--- src/rtl/lab04_abs_adder_seq.sv ---
// lab04_abs_adder_seq: bit-serial |a| + b (mode=0) or |a| + |b| (mode=1).
// Operands are captured on acceptance. A single full adder then consumes
// one bit per clock, LSB first. Absolute values are formed on the fly with
// a serial two's-complement negate: invert each bit and add an incoming
// carry that starts at 1.
//
// Handshake: a transfer happens on a rising edge where valid and ready are
// both high. The input side is ready only in IDLE. The output side is valid
// only in DONE. The producer may change its data freely while ready is low.
module lab04_abs_adder_seq #(
  parameter int WIDTH = 8
) (
  input  logic             clk,
  input  logic             rst_n,
  input  logic             in_valid,
  output logic             in_ready,
  input  logic [WIDTH-1:0] a,
  input  logic [WIDTH-1:0] b,
  input  logic             mode,
  output logic             out_valid,
  input  logic             out_ready,
  output logic [WIDTH-1:0] sum,
  output logic             c_out,
  output logic             busy,
  output logic [1:0]       o_dbg_state
);

  localparam int CW = (WIDTH > 2) ? $clog2(WIDTH) : 1;
  localparam int SW = WIDTH - 1;

  typedef enum logic [1:0] {
    S_IDLE = 2'd0,
    S_CALC = 2'd1,
    S_DONE = 2'd2
  } state_t;

  state_t          r_state;
  state_t          w_state_nxt;

  logic [WIDTH-1:0] r_a;
  logic [WIDTH-1:0] r_b;
  logic             r_mode;
  logic [CW-1:0]    r_cnt;
  logic             r_c;
  logic             r_na;
  logic             r_nb;
  logic [SW-1:0]    r_shift;   // sum bits 0..WIDTH-2, newest bit at the MSB end
  logic [WIDTH-1:0] r_sum;
  logic             r_cout;

  logic w_a_i;
  logic w_b_i;
  logic w_x;
  logic w_y;
  logic w_neg_b;
  logic w_s;
  logic w_c_next;
  logic w_na_next;
  logic w_nb_next;
  logic w_last;

  // Current operand bits and the serial negate / full-adder datapath
  always_comb begin
    w_a_i     = r_a[r_cnt];
    w_b_i     = r_b[r_cnt];
    w_neg_b   = r_mode & r_b[WIDTH-1];
    w_x       = r_a[WIDTH-1] ? (~w_a_i ^ r_na) : w_a_i;
    w_y       = w_neg_b ? (~w_b_i ^ r_nb) : w_b_i;
    w_na_next = ~w_a_i & r_na;
    w_nb_next = ~w_b_i & r_nb;
    w_s       = w_x ^ w_y ^ r_c;
    w_c_next  = (w_x & w_y) | ((w_x ^ w_y) & r_c);
    w_last    = (r_state == S_CALC) && (r_cnt == CW'(WIDTH - 1));
  end

  // State register
  always_ff @(posedge clk or negedge rst_n) begin
    if (!rst_n) begin
      r_state <= S_IDLE;
    end else begin
      r_state <= w_state_nxt;
    end
  end

  // Next-state logic
  always_comb begin
    w_state_nxt = r_state;
    case (r_state)
      S_IDLE:  if (in_valid)  w_state_nxt = S_CALC;
      S_CALC:  if (w_last)    w_state_nxt = S_DONE;
      S_DONE:  if (out_ready) w_state_nxt = S_IDLE;
      default: w_state_nxt = S_IDLE;
    endcase
  end

  // Status outputs are a pure function of the state
  always_comb begin
    in_ready    = (r_state == S_IDLE);
    busy        = (r_state == S_CALC);
    out_valid   = (r_state == S_DONE);
    o_dbg_state = r_state;
  end

  // Operand capture, serial computation and result latch
  always_ff @(posedge clk or negedge rst_n) begin
    if (!rst_n) begin
      r_a     <= '0;
      r_b     <= '0;
      r_mode  <= 1'b0;
      r_cnt   <= '0;
      r_c     <= 1'b0;
      r_na    <= 1'b0;
      r_nb    <= 1'b0;
      r_shift <= '0;
      r_sum   <= '0;
      r_cout  <= 1'b0;
    end else begin
      case (r_state)
        S_IDLE: begin
          if (in_valid) begin
            r_a    <= a;
            r_b    <= b;
            r_mode <= mode;
            r_cnt  <= '0;
            r_c    <= 1'b0;
            r_na   <= 1'b1;
            r_nb   <= 1'b1;
          end
        end
        S_CALC: begin
          r_cnt   <= r_cnt + CW'(1);
          r_c     <= w_c_next;
          r_na    <= w_na_next;
          r_nb    <= w_nb_next;
          r_shift <= SW'({w_s, r_shift} >> 1);
          // The visible result changes only when the last bit is produced
          if (w_last) begin
            r_sum  <= {w_s, r_shift};
            r_cout <= w_c_next;
          end
        end
        default: begin
        end
      endcase
    end
  end

  assign sum   = r_sum;
  assign c_out = r_cout;

endmodule

--- config.mk ---
export PLATFORM = ihp-sg13g2
export DESIGN_NAME = lab04_abs_adder_seq
export DESIGN_NICKNAME = d
export VERILOG_FILES = /design/src/rtl/lab04_abs_adder_seq.sv
export SDC_FILE = /design/constraint.sdc
export NUM_CORES = 1
export LEC_CHECK = 0
export BUFFER_PORTS_ARGS = -buffer_cell sg13g2_buf_4
export CAP_MARGIN = 20
export CORE_UTILIZATION = 55
export CTS_CLUSTER_DIAMETER = 40
export DETAILED_ROUTE_END_ITERATION = 8
export MAX_ROUTING_LAYER = Metal4
export PLACE_DENSITY_LB_ADDON = 0.05
export SLEW_MARGIN = 10
export SYNTH_ARGS = -nofsm -noshare
export SYNTH_HDL_FRONTEND = slang
export SYNTH_SLANG_ARGS = --single-unit
--- constraint.sdc ---
create_clock -name clk -period 3.2 [get_ports clk]
set_input_delay 0.32 -clock clk [delete_from_list [all_inputs] [get_ports clk]]
set_output_delay 0.32 -clock clk [all_outputs]
set_load 0.01 [all_outputs]
==> metrics.txt <==
# TYPE chip_impl_metric gauge
chip_impl_metric{name="floorplan.initialDensity",unit=""} 0.571
chip_impl_info{name="cts_tree",value="done"} 1
chip_impl_metric{name="final.fill_count",unit=""} 260
chip_impl_metric{name="dr_total_vias",unit=""} 1124
chip_impl_info{name="hold_path.class",value="input pin to register"} 1
chip_impl_metric{name="cts_setup_buffers",unit=""} 0
chip_impl_metric{name="slew_viol_final",unit=""} 0
chip_impl_metric{name="timing.final.crit_period",unit="ns"} 1.63
chip_impl_metric{name="p_per_area",unit="mW/mm^2"} 521
chip_impl_metric{name="die_x",unit="microns"} 113
chip_impl_metric{name="netlist_instances",unit=""} 138
chip_impl_metric{name="core_area",unit="sq mm"} 0.00584
chip_impl_metric{name="worstRegToRegCells",unit=""} 7
chip_impl_metric{name="fanout_violations",unit=""} 0
chip_impl_metric{name="route.detailed.vias_per_inst",unit=""} 5.82
chip_impl_metric{name="post_drt_wl_per_cell",unit="microns"} 25.6
chip_impl_metric{name="max_cap_violations",unit=""} 0
chip_impl_metric{name="syn_avg_cell_area",unit="sq um"} 24.2
chip_impl_metric{name="taps",unit=""} 0
chip_impl_metric{name="place_congestion",unit=""} 0.622
chip_impl_metric{name="period_share",unit=""} 0.510
chip_impl_metric{name="synth-seq-area-share",unit=""} 0.602
chip_impl_metric{name="setup_violations",unit=""} 0
chip_impl_metric{name="slew_headroom",unit=""} 0.826
chip_impl_metric{name="routedLengthmetal2",unit="mm"} 2.73
chip_impl_metric{name="fraction_of_final_layout_cells_sized_beyond_drive_strength_1",unit=""} 0.233
chip_impl_metric{name="finalWirelength",unit="mm"} 4.95
chip_impl_metric{name="metal4_length",unit="microns"} 48
chip_impl_metric{name="worstPathRequired",unit="ns"} 3.30
chip_impl_metric{name="worst_ir_drop_vdd",unit="mV"} 2.57
chip_impl_metric{name="globalRouteTotalUtil",unit=""} 0.0846
chip_impl_info{name="critPathMostFrequentCell",value="xnor2_1"} 1
chip_impl_metric{name="critical_path.max_fanout",unit=""} 8
chip_impl_metric{name="antenna_found_initial",unit=""} 0
chip_impl_metric{name="global_route_wire_length_before_repair",unit="mm"} 8.22
chip_impl_info{name="unrepaired_setup_endpoints_after_global_routing",value="no"} 1
chip_impl_metric{name="place.detailed.hpwl",unit="mm"} 3.76
chip_impl_metric{name="route.antenna.remaining_nets",unit=""} 0
chip_impl_metric{name="final.setup.worst_slack",unit="ns"} 1.57
chip_impl_metric{name="timing_hold_violations_final",unit=""} 0
chip_impl_metric{name="detail_route.drc_violations",unit=""} 0
chip_impl_metric{name="detail_route.first_pass.iterations",unit=""} 4
chip_impl_info{name="ys.flop_type",value="dfrbpq_1"} 1
chip_impl_metric{name="num_antenna_cells",unit=""} 0
chip_impl_info{name="path_class",value="register to register"} 1
chip_impl_metric{name="grt_start_max_net_pins",unit=""} 9
chip_impl_metric{name="grt_remaining_overflow",unit=""} 0
chip_impl_info{name="run_status",value="completed"} 1
chip_impl_metric{name="p_leak",unit="nW"} 148
chip_impl_metric{name="post_cts_resize_count",unit=""} 0
chip_impl_metric{name="timing.fmax",unit="MHz"} 612
chip_impl_metric{name="die_h",unit="microns"} 113
chip_impl_info{name="cpMaxStageDelayCell",value="dfrbpq_1"} 1
chip_impl_metric{name="numCtsBuffers",unit=""} 9
chip_impl_metric{name="cts_sinks",unit=""} 41
chip_impl_metric{name="clkSlewWorstSetupHoldPaths",unit="ns"} 0.04
chip_impl_metric{name="clock_latency",unit="ns"} 0.23
chip_impl_metric{name="top_level_ports",unit=""} 35
chip_impl_metric{name="holdPathStages",unit=""} 2
chip_impl_info{name="cts-root-buf",value="buf_4"} 1
chip_impl_metric{name="setup-tns-final",unit="ns"} 0
chip_impl_metric{name="via_count_of_the_first_global_routing_pass",unit=""} 1283
chip_impl_info{name="worstSetupEndpointType",value="register"} 1
chip_impl_info{name="worstPathCellList",value="buf_1 > mux2_2 > mux4_1 > xnor2_1 > xor2_1 > xnor2_1 > a21oi_1"} 1
chip_impl_metric{name="port_buffers",unit=""} 34
chip_impl_metric{name="arrival",unit="ns"} 1.73
chip_impl_metric{name="mappedNetlistNets",unit=""} 159
chip_impl_metric{name="cts.htree.levels",unit=""} 3
chip_impl_info{name="yosys-top-cells-area",value="dfrbpq_1 (60%), mux2_1 (18%), mux4_1 (3.4%)"} 1
chip_impl_info{name="biggest_area_consumer_among_synthesized_cells",value="dfrbpq_1"} 1
chip_impl_metric{name="post_synth_instance_area",unit="sq mm"} 0.00334
chip_impl_metric{name="finalClockSkew",unit="ns"} 0.00526
chip_impl_metric{name="drt_iter0_drc",unit=""} 76
chip_impl_metric{name="dieArea",unit="sq mm"} 0.0127
chip_impl_metric{name="cpPeakStageDelay",unit="ns"} 0.28
chip_impl_metric{name="synthDominantCellAreaShare",unit=""} 0.602
chip_impl_metric{name="cts-hold-fix-buffers",unit=""} 0
chip_impl_metric{name="final_nets",unit=""} 209
chip_impl_info{name="crit_path_start_kind",value="register"} 1
chip_impl_metric{name="row_count",unit=""} 20
chip_impl_metric{name="ys_seq_elements",unit=""} 41
chip_impl_metric{name="wl_metal3",unit="mm"} 2.17
chip_impl_metric{name="syn2layout_area_growth",unit="%"} 19.1
chip_impl_metric{name="number_of_warnings_issued_by_yosys",unit=""} 1
chip_impl_metric{name="preCtsSetupSlack",unit="ns"} 1.56
chip_impl_metric{name="max-clock-path-buffers",unit=""} 2
chip_impl_metric{name="worst_max_slew_pin_slew",unit="ns"} 0.436
chip_impl_metric{name="ys_types",unit=""} 24
==> metrics by stage <==
step           instance area [sq um]  power (mW)   util  cells  hold slack, ns
6_report                        3970        2.07  0.680    193           0.282
5_1_grt                         3970        2.19  0.680    193           0.254
4_1_cts                         3970        2.09  0.680    193           0.273
3_5_place_dp                    3800        1.86  0.651    177           0.293
3_3_place_gp                    3800        1.85  0.651    177           0.284
2_1_floorplan                   3340        1.68      -    138           0.273
==> metal layers <==
metal / vias up / track usage / part of all wire
Metal3: 8 / 0.0932 / 0.44
Metal1: 628 / - / -
Metal2: 488 / 0.158 / 0.55
Metal5: - / - / 0
Metal4: 0 / 0 / 0.0097
==> state kept, by name, indices dropped and copies added, names as in the netlist <==
name	count
r_nb	1
r_cnt	3
r_a	8
r_na	1
r_b	8
r_mode	1
r_shift	7
c_out	1
sum	8
r_c	1
o_dbg_state	2
==> Yosys cell counts (3+ instances only) <==
cell      number
nand2b_1       4
o21ai_1       11
nand2_1        5
nor2b_1        3
mux4_1         3
inv_1          8
dfrbpq_1      41
buf_1          3
mux2_1        33
xnor2_1        3
nor2_1         5
==> layout make-up <==
type | instances | area [sq um] | area share
sequential | 41 | 2010 | 0.505
timing repair buffer | 45 | 573 | 0.144
inverter | 8 | 43.5 | 0.0110
clock inverter | 7 | 38.1 | 0.00959
clock buffer | 9 | 131 | 0.0329
multi-input combinational | 83 | 1180 | 0.297
==> layout by cell type (no fill, tap or decap) <==
cell type  instances
nand2_1            5
nand3_1            2
a21o_1             1
nand3b_1           1
nor2b_1            3
and2_1             1
nor2_1             5
a22oi_1            2
dfrbpq_1          41
nand2b_1           4
o21ai_1           11
nor3_1             2
xor2_1             1
mux2_2             2
nand4_1            2
mux2_1            33
inv_1             15
a21oi_1            2
xnor2_1            3
buf_4             43
mux4_1             3
buf_1             11
==> kinds of logic after synthesis <==
group	Yosys count	synth area share
AO/OA/AOI/OAI	16	0.0457
XOR/XNOR	4	0.0174
buffers and inverters	14	0.0446
flip-flops	41	0.602
multiplexers	38	0.226
AND/OR/NAND/NOR	25	0.0647
==> power by group <==
part | total [mW] | internal (mW) | switching (mW)
Sequential | 1.17 | 1.05 | 0.116
Combinational | 0.677 | 0.411 | 0.266
Clock | 0.225 | 0.110 | 0.116
==> critical path: cells and delay by family, from the launching register on <==
family / cells / cell delay, ns
buffers and inverters: 1 / 0.21
AOI/OAI and AO/OA: 1 / 0.09
muxes: 2 / 0.43
DFF: 1 / 0.28
xor gates and xnor gates: 3 / 0.50
==> worst paths after layout <==
kind / start / to / slack, ns
setup / recovery: r_cnt[0] / sum[7] / 1.57
hold / removal: a[6] / r_a[6] / 0.28
hold reg to reg: c_out / c_out / 0.30
min in group asynchronous: rst_n / r_b[5] / 0.50
setup reg to reg: r_cnt[0] / sum[7] / 1.57
max in group asynchronous: rst_n / o_dbg_state[1] / 2.16
Note: power is estimated with default switching activity, not from simulation.
